**src/rtl/uart_pipe_sched_pkg.sv**
```systemverilog
// Shared encodings and default timing constants for the FIFO/UART pipeline scheduler.
package sched_pkg;

  typedef enum logic [1:0] {
    ST_RUN   = 2'd0,
    ST_HOLD  = 2'd1,
    ST_DRAIN = 2'd2,
    ST_CLEAR = 2'd3
  } schedState_t;

  localparam int CLEAR_CYCLES_DEF  = 2;
  localparam int DRAIN_TIMEOUT_DEF = 4096;
  localparam int IDLE_W            = 12;
  localparam int DROP_W            = 8;

endpackage

```
**src/rtl/uart_pipe_sched_rr_arbiter2.sv**
```systemverilog
// Two-way round-robin arbiter: index W (write) and R (read), last-served flag
// advances only when the caller reports a real grant through upd.
module rr_arbiter2 (
  input  logic clk,
  input  logic reset,
  input  logic reqW,
  input  logic reqR,
  input  logic upd,
  output logic gntW,
  output logic gntR
);

  logic lastW;

  // lastW=0 (read served last, or nothing yet) favours the writer
  always_comb begin
    gntW = reqW & (~reqR | ~lastW);
    gntR = reqR & (~reqW | lastW);
  end

  always_ff @(posedge clk or posedge reset) begin
    if (reset) begin
      lastW <= 1'b0;
    end else if (upd) begin
      lastW <= gntW;
    end
  end

endmodule

```
**src/rtl/uart_pipe_sched.sv**
```systemverilog
// Scheduler that owns the single-port FIFO: arbitrates writer/reader one op at a
// time and sequences the pipeline through run, hold, drain and clear.
module uart_pipe_sched
  import sched_pkg::*;
#(
  parameter int CLEAR_CYCLES  = CLEAR_CYCLES_DEF,
  parameter int DRAIN_TIMEOUT = DRAIN_TIMEOUT_DEF
) (
  input  logic              clk,
  input  logic              reset,
  input  logic              wr_req,
  input  logic              rd_req,
  input  logic              pause,
  input  logic              flush,
  input  logic              fifo_busy,
  input  logic              fifo_full,
  input  logic              fifo_empty,
  output logic              fifo_we,
  output logic              fifo_re,
  output logic              fifo_clear,
  output logic              wr_gnt,
  output logic              rd_gnt,
  output logic              in_enable,
  output logic              out_enable,
  output logic [DROP_W-1:0] drop_count,
  output logic [1:0]        state
);

  localparam int CLR_W = (CLEAR_CYCLES > 1) ? $clog2(CLEAR_CYCLES) : 1;
  localparam logic [CLR_W-1:0]  CLR_LAST  = CLR_W'(CLEAR_CYCLES - 1);
  localparam logic [IDLE_W-1:0] IDLE_LAST = IDLE_W'(DRAIN_TIMEOUT - 1);

  function automatic logic [DROP_W-1:0] satInc(input logic [DROP_W-1:0] v);
    return (&v) ? v : v + 1'b1;
  endfunction

  schedState_t       stateQ;
  schedState_t       stateNext;
  logic [IDLE_W-1:0] idleCnt;
  logic [CLR_W-1:0]  clrCnt;
  logic [DROP_W-1:0] dropCnt;

  logic wrAllow, rdAllow, gapCycle;
  logic wrElig_p0, rdElig_p0;
  logic gntW_p0, gntR_p0, we_p0, drop_p0, arbUpd_p0;
  logic fifoWe_p1, fifoRe_p1, wrGnt_p1, rdGnt_p1, fifoClear_p1;

  // Stage p0: eligibility and arbitration from the current state and inputs
  assign wrAllow   = (stateQ == ST_RUN);
  assign rdAllow   = (stateQ == ST_RUN) || (stateQ == ST_DRAIN);
  assign gapCycle  = wrGnt_p1 | rdGnt_p1;
  assign wrElig_p0 = wr_req & ~fifo_busy & wrAllow & ~gapCycle;
  assign rdElig_p0 = rd_req & ~fifo_empty & ~fifo_busy & rdAllow & ~gapCycle;

  rr_arbiter2 uArb (
    .clk   (clk),
    .reset (reset),
    .reqW  (wrElig_p0),
    .reqR  (rdElig_p0),
    .upd   (arbUpd_p0),
    .gntW  (gntW_p0),
    .gntR  (gntR_p0)
  );

  assign we_p0     = gntW_p0 & ~fifo_full;
  assign drop_p0   = gntW_p0 & fifo_full;
  assign arbUpd_p0 = gntR_p0 | we_p0;

  always_ff @(posedge clk or posedge reset) begin
    if (reset) begin
      stateQ <= ST_RUN;
    end else begin
      stateQ <= stateNext;
    end
  end

  // Drain exit waits until no read strobe is outstanding
  always_comb begin
    stateNext = stateQ;
    case (stateQ)
      ST_RUN: begin
        if (flush)      stateNext = ST_DRAIN;
        else if (pause) stateNext = ST_HOLD;
      end
      ST_HOLD: begin
        if (flush)      stateNext = ST_DRAIN;
        else if (pause) stateNext = ST_RUN;
      end
      ST_DRAIN: begin
        if ((fifo_empty && !fifoRe_p1) || (!rdGnt_p1 && idleCnt == IDLE_LAST))
          stateNext = ST_CLEAR;
      end
      ST_CLEAR: begin
        if (clrCnt == CLR_LAST) stateNext = ST_RUN;
      end
      default: stateNext = ST_RUN;
    endcase
  end

  always_comb begin
    in_enable  = 1'b0;
    out_enable = 1'b0;
    case (stateQ)
      ST_RUN: begin
        in_enable  = 1'b1;
        out_enable = 1'b1;
      end
      ST_DRAIN: out_enable = 1'b1;
      default: begin
        in_enable  = 1'b0;
        out_enable = 1'b0;
      end
    endcase
  end

  always_ff @(posedge clk or posedge reset) begin
    if (reset) begin
      idleCnt <= '0;
      clrCnt  <= '0;
      dropCnt <= '0;
    end else begin
      if (stateQ == ST_DRAIN) begin
        idleCnt <= rdGnt_p1 ? '0 : idleCnt + 1'b1;
      end else begin
        idleCnt <= '0;
      end

      if (stateQ == ST_CLEAR) begin
        clrCnt <= (clrCnt == CLR_LAST) ? '0 : clrCnt + 1'b1;
      end else begin
        clrCnt <= '0;
      end

      if (stateQ == ST_CLEAR) begin
        dropCnt <= '0;
      end else if (drop_p0) begin
        dropCnt <= satInc(dropCnt);
      end
    end
  end

  // Stage p1: registered strobes and grants
  always_ff @(posedge clk or posedge reset) begin
    if (reset) begin
      fifoWe_p1    <= 1'b0;
      fifoRe_p1    <= 1'b0;
      wrGnt_p1     <= 1'b0;
      rdGnt_p1     <= 1'b0;
      fifoClear_p1 <= 1'b0;
    end else begin
      fifoWe_p1    <= we_p0;
      fifoRe_p1    <= gntR_p0;
      wrGnt_p1     <= gntW_p0;
      rdGnt_p1     <= gntR_p0;
      fifoClear_p1 <= (stateNext == ST_CLEAR);
    end
  end

  assign fifo_we    = fifoWe_p1;
  assign fifo_re    = fifoRe_p1;
  assign wr_gnt     = wrGnt_p1;
  assign rd_gnt     = rdGnt_p1;
  assign fifo_clear = fifoClear_p1;
  assign drop_count = dropCnt;
  assign state      = stateQ;

endmodule

```
**config.mk**
```make
export PLATFORM = ihp-sg13g2
export DESIGN_NAME = uart_pipe_sched
export DESIGN_NICKNAME = d
export VERILOG_FILES = /design/src/rtl/uart_pipe_sched_pkg.sv /design/src/rtl/uart_pipe_sched_rr_arbiter2.sv /design/src/rtl/uart_pipe_sched.sv
export SDC_FILE = /design/constraint.sdc
export NUM_CORES = 1
export LEC_CHECK = 0
export BUFFER_PORTS_ARGS = -buffer_cell sg13g2_buf_2
export CAP_MARGIN = 20
export CORE_MARGIN = 20
export CORE_UTILIZATION = 55
export CTS_CLUSTER_SIZE = 8
export DETAILED_ROUTE_END_ITERATION = 10
export PLACE_DENSITY = 0.81
export REMOVE_ABC_BUFFERS = 1
export SLEW_MARGIN = 20
export SYNTH_ARGS = -nofsm -noshare
export SYNTH_HDL_FRONTEND = slang
export SYNTH_HIERARCHICAL = 1
export SYNTH_SLANG_ARGS = --single-unit
```
**constraint.sdc**
```tcl
create_clock -name clk -period 2.15 [get_ports clk]
set_input_delay 0.3225 -clock clk [delete_from_list [all_inputs] [get_ports clk]]
set_output_delay 0.3225 -clock clk [all_outputs]
set_load 0.03 [all_outputs]
```
==> results.sh, run 1 <==
export IMPL_via_per_inst=6.15
export IMPL_path_max_fanout=7
export IMPL_ios=26
export IMPL_area_growth_pct=10.1
export IMPL_rsz0062_at_grt="false"
export IMPL_drtPass1Iterations=3
export IMPL_drv_cap=0
export IMPL_relSlewSlack_pct=81.3
export IMPL_tap_cells=0
export IMPL_worstReg2RegEnd="drop_count[5]$_DFFE_PP0P_"
export IMPL_post_place_ws_ns=0.367
export IMPL_finalSetupViolations=0
export IMPL_clock_sink_count=28
export IMPL_ir_drop_uv=8460
export IMPL_arrival_ns=1.76
export IMPL_timing_rr_start="rd_gnt$_DFF_PP0_"
export IMPL_drv_fanout=0
export IMPL_synth_area_top_cells="dfrbpq_1 56%, nor2_1 7.4%, xnor2_1 5.3%, nand2_1 3.0%, xor2_1 3.0%"
export IMPL_yosys_register_bits=28
export IMPL_ys_warnings_count=4
export IMPL_grt_pass1_vias=1071
export IMPL_drive_gt1_share_pct=17.9
export IMPL_ys_types=24
export IMPL_p_sw_share_pct=24.9
export IMPL_p_clk_share_pct=11.9
export IMPL_leakage_nw=90.1
export IMPL_synthCells=143
export IMPL_ys_seq_area_share_pct=55.8
export IMPL_period_share_pct=77.7
export IMPL_p_per_area_nw_per_um2=449
export IMPL_path_clk_slew_ns=0.08
export IMPL_worst_pin_slew_ns=0.468
export IMPL_synth_top_area_cell="dfrbpq_1"
export IMPL_rr_worst_depth=7
export IMPL_cts_root_buffer="buf_2"
export IMPL_netlist_area_um2=2460
export IMPL_synth_common_cells="28 x dfrbpq_1, 25 x nor2_1, 11 x inv_1, 10 x nand2_1, 9 x xnor2_1"
export IMPL_cts_tree="built"
export IMPL_postCtsHoldBufs=0
export IMPL_p_total_mw=1.21
export IMPL_syn_avg_cell_area_um2=17.2
export IMPL_finalSetupTns_ns=0
export IMPL_switchingPower_uw=303
export IMPL_row_count=16
export IMPL_start_kind="flip-flop"
export IMPL_gp_congestion=0.523
export IMPL_status="completed"
export IMPL_grt_max_degree=9
export IMPL_criticalPathCategory="flip-flop to flip-flop"
export IMPL_wl_um=4240
export IMPL_hold_viol=0
export IMPL_grt_pass1_wl_um=6760
export IMPL_cts_setup_buffers=0
export IMPL_yosys_most_used_dff="dfrbpq_1"
export IMPL_grt_ovfl_total=0
export IMPL_dp_hpwl_um=3320
export IMPL_cts_buffers=5
export IMPL_seq_area_um2=1370
export IMPL_synth_top_area_share_pct=55.8
export IMPL_cts_buffer_depth=2
export IMPL_die_x_um=107
export IMPL_fmax_mhz=598
export IMPL_dr_total_vias=1064
export IMPL_required_ns=2.24
export IMPL_antenna_found_initial=0
export IMPL_wl_per_cell_um=24.5
export IMPL_combPwrFrac_pct=21.0
export IMPL_p_int_uw=911
export IMPL_die_area_um2=11400
export IMPL_yosys_cell_count_top_type="dfrbpq_1"
export IMPL_hold_path_end="clrCnt$_DFF_PP0_"
export IMPL_placedCellCount=168
export IMPL_finalMaxSlewViolations=0
export IMPL_period_minus_slack_ns=1.67
export IMPL_die_h_um=107
export IMPL_pwr_share_seq_pct=67.1
export IMPL_nFillCells=210
export IMPL_hp_start="clrCnt$_DFF_PP0_"
export IMPL_cts_max_level=2
export IMPL_drt_initial_drc_count=84
export IMPL_final_area_um2=2710
export IMPL_wl_metal2_um=2580
export IMPL_hp_class="flip-flop to flip-flop"
export IMPL_ant_nets=0
export IMPL_fin_nets=184
export IMPL_endpoint_kind="flip-flop"
export IMPL_portBuffers=25
export IMPL_drc=0
export IMPL_initial_utilization_pct=61.3
export IMPL_grt_use_total_pct=5.56
export IMPL_hold_depth=1
export IMPL_multiInputGateArea_um2=958
export IMPL_design_core_area_um2=4010
export IMPL_postCtsResizedCells=0
export IMPL_fin_cells=173
export IMPL_wl_metal4_um=57
export IMPL_antenna_cells=0
export IMPL_fin_skew_ns=0.00536
export IMPL_clkLatencyLatePin_ns=0.20
export IMPL_place_area_um2=2660
export IMPL_rrSetupSlack_ns=0.48
export IMPL_setup_slack_ns=0.478
export IMPL_metal3_length_um=1600
per-stage QoR:
stage	hold WS (ns)	util, %
6_report	0.297	67.5
4_1_cts	0.284	67.5
5_1_grt	0.271	67.5
2_1_floorplan	0.246	-
3_5_place_dp	0.276	66.4
3_3_place_gp	0.268	66.4
state kept, by name, summed over array words and instances, names as in the netlist:
register,count
rd_gnt,1
clrCnt,1
drop_count,8
state,2
wr_gnt,1
uArb/lastW,1
idleCnt,12
fifo_we,1
fifo_clear,1
final cells by class:
cell class | instances | share of cell area, %
multi-input cells | 98 | 35.4
flip-flops and latches | 28 | 50.7
clock buffers | 5 | 1.68
inverters | 11 | 2.21
repair buffers | 31 | 9.99
logic make-up (layout without fill, tap and decap cells):
kind of cell | after synthesis | count (layout) | share of synthesized area, %
buffers and inverters | 17 | 47 | 5.17
DFF | 28 | 28 | 55.8
xor gates and xnor gates | 14 | 14 | 8.27
and+or+nand+nor | 72 | 72 | 26.1
AOI/OAI and AO/OA | 12 | 12 | 4.65
worst max-delay path, cell delays in order (launching register included):
cell	delay [ns]
dfrbpq_1	0.23
or4_1	0.23
nor3_1	0.16
nor2b_1	0.26
and4_1	0.30
nand4_1	0.19
xor2_1	0.14
nor2_1	0.05
power by group through the flow:
stage	sequential [mW]	combinational (mW)	clock (mW)
2_1_floorplan	0.867	0.114	0
3_3_place_gp	0.830	0.244	0
3_5_place_dp	0.831	0.255	0
4_1_cts	0.815	0.256	0.149
5_1_grt	0.819	0.277	0.165
6_report	0.814	0.255	0.145
per-layer routing:
metal,up-vias,GRT usage (%),share of wire [%]
Metal5,-,0,0
Metal4,0,0,1.3
Metal3,15,7.34,38
Metal2,492,16.1,61
Metal1,557,-,-
cell usage in the layout (no fill, tap or decap), drive strengths merged:
master,instances
a21oi,7
a221oi,1
and2,4
and3,4
and4,1
buf,36
dfrbpq,28
inv,11
nand2,10
nand2b,3
nand3,6
nand4,6
nor2,25
nor2b,2
nor3,7
nor4,2
o21ai,4
or2,1
or4,1
xnor2,9
xor2,5
worst max path at each step:
| stage | slack [ns] | depth (start not counted) | end | startpoint |
|---|---|---|---|---|
| global route | 0.34 | 7 | drop_count[5]$_DFFE_PP0P_ | rd_gnt$_DFF_PP0_ |
| finish | 0.48 | 7 | drop_count[5]$_DFFE_PP0P_ | rd_gnt$_DFF_PP0_ |
| floorplan | 0.54 | 7 | drop_count[5]$_DFFE_PP0P_ | rd_gnt$_DFF_PP0_ |
| detailed placement | 0.37 | 8 | drop_count[5]$_DFFE_PP0P_ | fifo_busy |
| global placement | 0.46 | 8 | drop_count[5]$_DFFE_PP0P_ | fifo_busy |
| CTS | 0.49 | 7 | drop_count[5]$_DFFE_PP0P_ | rd_gnt$_DFF_PP0_ |
(Power assumes the default switching activity.)
==> run 2, diff against run 1 <==
- CORE_UTILIZATION: 55 -> 49
- PLACE_DENSITY: 0.81 -> 0.76
- clock period: 2.15 -> 1.5 ns (I/O delays scaled with it)
==> run 2 against run 1 <==
Die area is 7.6% higher. Worst hold slack worse by 0.10 ns. First-iteration DRC count is 12% lower. Worst setup slack worse by 0.40 ns. Utilization is 9.4 points lower. Total power is 49% higher. Critical endpoint is now drop_count[6]$_DFFE_PP0P_. Clock power is 87% higher. Largest cell class unchanged. Count of clock-buffer cells in the layout stayed put. Maximum frequency is 17% higher. Wire length is 1.5% higher.
==> results.sh, run 2 (synthesis results as in run 1) <==
export IMPL_whs_ns=0.192
export IMPL_clkLatencyLatePin_ns=0.19
export IMPL_die_area_um2=12300
export IMPL_grt_ovfl_total=0
export IMPL_fin_skew_ns=0.00305
export IMPL_layout_commonest_cell="dfrbpq_1"
export IMPL_ios=26
export IMPL_timing_rr_start="rd_gnt$_DFF_PP0_"
export IMPL_metal3_length_um=1510
export IMPL_grt_pass1_wl_um=7050
export IMPL_area_growth_pct=13.5
export IMPL_leakage_nw=137
export IMPL_regMostFlops="idleCnt"
export IMPL_start_kind="flip-flop"
export IMPL_wl_um=4300
export IMPL_grt_pass1_vias=1102
export IMPL_grt_max_degree=9
export IMPL_status="completed"
export IMPL_die_h_um=111
export IMPL_drtPass1Iterations=4
export IMPL_dr_total_vias=1089
export IMPL_die_x_um=111
export IMPL_relSlewSlack_pct=84.4
export IMPL_postCtsHoldBufs=0
export IMPL_worst_pin_slew_ns=0.391
export IMPL_drt_initial_drc_count=74
export IMPL_criticalPathCategory="flip-flop to flip-flop"
export IMPL_cts_max_level=2
export IMPL_arrival_ns=1.50
export IMPL_drv_fanout=0
export IMPL_grt_use_total_pct=5.27
export IMPL_finalMaxSlewViolations=0
export IMPL_p_per_area_nw_per_um2=647
export IMPL_cp_slowest_stage_delay_ns=0.24
export IMPL_final_cell_mix="28 x dfrbpq_1, 25 x nor2_1, 25 x buf_2"
export IMPL_via_per_inst=6.08
export IMPL_required_ns=1.57
export IMPL_cts_buffers=5
export IMPL_drv_cap=0
export IMPL_ant_nets=0
export IMPL_antenna_found_initial=0
export IMPL_portBuffers=25
export IMPL_place_area_um2=2700
export IMPL_hold_viol=0
export IMPL_clock_sink_count=28
export IMPL_wl_metal2_um=2610
export IMPL_period_minus_slack_ns=1.42
export IMPL_path_max_fanout=5
export IMPL_fin_util_pct=58.1
export IMPL_dp_hpwl_um=3360
export IMPL_hp_start="fifo_full"
export IMPL_cts_root_buffer="buf_4"
export IMPL_wl_metal4_um=181
export IMPL_finalSetupTns_ns=0
export IMPL_fmax_mhz=702
export IMPL_cp_cell_sequence="or4_1, nor3_2, nor2b_2, and4_2, nand4_1, xor2_1, nor2_1"
export IMPL_row_count=18
export IMPL_hold_depth=2
export IMPL_endpoint_kind="flip-flop"
export IMPL_path_clk_slew_ns=0.05
export IMPL_initial_utilization_pct=51.2
export IMPL_final_area_um2=2790
export IMPL_finalSetupViolations=0
export IMPL_tap_cells=0
export IMPL_hold_path_end="fifo_we$_DFF_PP0_"
export IMPL_fin_cells=179
export IMPL_gp_congestion=0.501
export IMPL_rrSetupSlack_ns=0.08
export IMPL_wl_per_cell_um=24.0
export IMPL_fin_nets=190
export IMPL_design_core_area_um2=4800
export IMPL_placedCellCount=173
export IMPL_cts_buffer_depth=2
export IMPL_cp_slowest_cell="or4_1"
export IMPL_worstReg2RegEnd="drop_count[6]$_DFFE_PP0P_"
export IMPL_period_share_pct=95.0
export IMPL_rr_worst_depth=7
export IMPL_drive_gt1_share_pct=19.0
export IMPL_hp_class="input pin to flip-flop"
export IMPL_drc=0
export IMPL_antenna_cells=0
export IMPL_largest_register_ffs=12
export IMPL_cts_tree="built"
export IMPL_ir_drop_uv=7510
## run 2: worst max-delay path: cells and delay by family, from the launching register on
kind / cells / cell delay (ns)
xor+xnor: 1 / 0.13
simple gates: 6 / 0.95
flops: 1 / 0.22
## run 2: worst max path at each step
| stage | cells past startpoint | slack (ns) | end | from |
|---|---|---|---|---|
| global placement | 8 | 0.03 | drop_count[5]$_DFFE_PP0P_ | fifo_busy |
| floorplan | 7 | -0.11 | drop_count[5]$_DFFE_PP0P_ | rd_gnt$_DFF_PP0_ |
| global route | 7 | -0.01 | drop_count[5]$_DFFE_PP0P_ | rd_gnt$_DFF_PP0_ |
| finish | 7 | 0.08 | drop_count[6]$_DFFE_PP0P_ | rd_gnt$_DFF_PP0_ |
| detailed placement | 8 | -0.04 | drop_count[5]$_DFFE_PP0P_ | fifo_busy |
| CTS | 7 | 0.06 | drop_count[6]$_DFFE_PP0P_ | rd_gnt$_DFF_PP0_ |
## run 2: layout make-up
type	count	area, µm²
clock buffers	5	72.6
inverters	11	59.9
repair buffers	37	314
fillers	267	2010
flip-flops and latches	28	1370
multi-input cells	98	971
## run 2: power breakdown
part / internal, mW / switching [mW] / total [mW]
sequential: 1.13 / 0.0494 / 1.18
combinational: 0.119 / 0.235 / 0.354
clock: 0.123 / 0.148 / 0.271
## run 2: layer usage
| metal | vias to the layer above | global-route usage, % | share of wire (%) |
|---|---|---|---|
| Metal2 | 486 | 15.5 | 61 |
| Metal3 | 34 | 6.83 | 35 |
| Metal5 | - | 0 | 0 |
| Metal4 | 0 | 0 | 4.2 |
| Metal1 | 569 | - | - |
## run 2: what timing repair did
action,4_1_cts,5_1_grt
setup buffers,1,0
gates resized for setup,1,2
pin swaps,1,1
setup endpoints to repair,2,4
## run 2: metrics by stage
step	setup WS (ns)	power (mW)
detailed placement	-0.0392	1.55
global placement	0.0271	1.54
global route	-0.0134	1.89
floorplan	-0.106	1.41
finish	0.0756	1.80
CTS	0.0648	1.82
==> run 3, diff against run 2 <==
- SETUP_SLACK_MARGIN: default -> 0.5
==> run 3 against run 2 <==
Via count grew 5.4%. Register-to-register slack improved by 0.04 ns. Wire length up 11%. Design area up 6.4%. Die area stayed put. Maximum frequency grew 2.8%. Worst hold slack got worse by 0.0076 ns. Count of clock-buffer cells in the layout unchanged. First-iteration DRC count increased by 68%. Critical path type unchanged.
==> results.sh, run 3 (synthesis results as in run 1) <==
export IMPL_wl_metal4_um=231
export IMPL_setup_worst_path_start="rd_gnt$_DFF_PP0_"
export IMPL_wl_um=4770
export IMPL_drtPass1Iterations=4
export IMPL_required_ns=1.58
export IMPL_whs_ns=0.185
export IMPL_fin_util_pct=61.8
export IMPL_fmax_mhz=722
export IMPL_cts_buffer_depth=2
export IMPL_ant_nets=0
export IMPL_multiInputGateArea_um2=1010
export IMPL_die_x_um=111
export IMPL_hp_class="input pin to flip-flop"
export IMPL_final_cell_mix="29 x buf_2, 24 x nor2_1, 22 x dfrbpq_1"
export IMPL_leakage_nw=129
export IMPL_grt_max_degree=9
export IMPL_path_max_fanout=4
export IMPL_die_h_um=111
export IMPL_antenna_cells=0
export IMPL_wl_per_cell_um=24.8
export IMPL_tap_cells=0
export IMPL_path_clk_slew_ns=0.05
export IMPL_p_int_mw=1.40
export IMPL_drc=0
export IMPL_grt_ovfl_total=0
export IMPL_layout_commonest_cell="buf_2"
export IMPL_finalMaxSlewViolations=0
export IMPL_grt_pass1_vias=1115
export IMPL_timing_rr_start="rd_gnt$_DFF_PP0_"
export IMPL_p_per_area_nw_per_um2=625
export IMPL_initial_utilization_pct=51.2
export IMPL_drv_fanout=0
export IMPL_post_place_ws_ns=-0.0392
export IMPL_relSlewSlack_pct=91.1
export IMPL_rsz0062_at_grt="true"
export IMPL_combPwrFrac_pct=21.1
export IMPL_postCtsHoldBufs=0
export IMPL_dr_total_vias=1148
export IMPL_gp_congestion=0.501
export IMPL_finalSetupViolations=0
export IMPL_largest_register_ffs=12
export IMPL_nFillCells=255
export IMPL_seq_area_um2=1380
export IMPL_portBuffers=25
export IMPL_regMostFlops="idleCnt"
export IMPL_drv_cap=0
export IMPL_grt_pass1_wl_um=7210
export IMPL_criticalPathCategory="flip-flop to flip-flop"
export IMPL_endpoint_kind="flip-flop"
export IMPL_arrival_ns=1.47
export IMPL_clkLatencyLatePin_ns=0.20
export IMPL_clock_sink_count=28
export IMPL_row_count=18
export IMPL_placedCellCount=173
export IMPL_status="completed"
export IMPL_fin_cells=192
export IMPL_hp_start="fifo_full"
export IMPL_fin_skew_ns=0.00289
export IMPL_period_share_pct=92.3
export IMPL_fin_nets=203
export IMPL_hold_viol=0
export IMPL_die_area_um2=12300
export IMPL_cts_root_buffer="buf_4"
export IMPL_switchingPower_uw=454
export IMPL_design_core_area_um2=4800
export IMPL_cts_tree="built"
export IMPL_drive_gt1_share_pct=27.6
export IMPL_ir_drop_uv=7380
export IMPL_via_per_inst=5.98
export IMPL_dp_hpwl_um=3360
export IMPL_drt_initial_drc_count=124
export IMPL_cts_buffers=5
export IMPL_area_growth_pct=20.8
export IMPL_cts_max_level=2
export IMPL_ios=26
export IMPL_worst_pin_slew_ns=0.222
export IMPL_p_sw_share_pct=24.5
export IMPL_metal3_length_um=1600
export IMPL_grt_use_total_pct=5.40
export IMPL_p_clk_share_pct=14.8
export IMPL_period_minus_slack_ns=1.39
export IMPL_finalSetupTns_ns=0
export IMPL_setup_slack_ns=0.115
export IMPL_antenna_found_initial=0
export IMPL_pwr_share_seq_pct=64.0
export IMPL_start_kind="flip-flop"
export IMPL_wl_metal2_um=2940
-- run 3: changes by cell type in the layout (fill, tap and decap cells not counted) --
cell and delta:
nor2b_1 -1, dfrbpq_1 -6, buf_1 +6, nor2_2 +1, dfrbpq_2 +6, a21oi_1 -1, nor3_2 +3, buf_4 +2
buf_8 +1, nor2_1 -1, nor2b_2 +1, buf_2 +4, nor3_1 -3, a21oi_2 +1
-- run 3: layout make-up --
cell class                      instances  area share [%]
Sequential cell                        28            46.6
Multi-Input combinational cell         98            33.9
Timing Repair Buffer                   50            15.0
Clock buffer                            5            2.45
Inverter                               11            2.02
-- run 3: critical path, stage by stage, from the launching register on --
cell and delay [ns]:
dfrbpq_2 0.20, or4_1 0.25, nor3_2 0.09, nor2b_2 0.15, and4_2 0.20, buf_1 0.08
nand3_1 0.11, nand2b_1 0.07, and3_1 0.12
-- run 3: layer usage --
layer,global-route usage (%),share of wire [%],vias up
Metal2,15.9,62,505
Metal4,0,4.8,0
Metal5,0,0,-
Metal1,-,-,595
Metal3,6.92,33,48
-- run 3: power groups by stage --
stage	Clock, mW	Combinational [mW]	Sequential [mW]
2_1_floorplan	0	0.163	1.24
3_3_place_gp	0	0.351	1.19
3_5_place_dp	0	0.359	1.19
4_1_cts	0.279	0.366	1.18
5_1_grt	0.305	0.435	1.20
6_report	0.275	0.392	1.19
-- run 3: stage by stage --
stage               instance area (µm²)  power, mW
CTS                                2850       1.83
floorplan                          2390       1.41
global placement                   2700       1.54
finish                             2970       1.86
detailed placement                 2700       1.55
global route                       2970       1.94
-- run 3: repair_timing --
| action | 4_1_cts | 5_1_grt |
|---|---|---|
| endpoints found under the setup margin | 23 | 25 |
| pin swaps | 7 | 12 |
| hold endpoints to repair | 0 | 0 |
| setup buffers | 7 | 7 |
| resized for setup | 4 | 17 |
-- run 3: path summary, 6_finish.rpt --
check | slack (ns) | endpoint | cells past startpoint
hold reg to reg | 0.29 | clrCnt$_DFF_PP0_ | 1
setup / recovery | 0.11 | drop_count[4]$_DFFE_PP0P_ | 8
max in group asynchronous | 0.80 | idleCnt[3]$_DFF_PP0_ | 3
setup reg to reg | 0.11 | drop_count[4]$_DFFE_PP0P_ | 8
min in group asynchronous | 0.23 | uArb/lastW$_DFFE_PP0P_ | 2
hold / removal | 0.18 | fifo_we$_DFF_PP0_ | 2
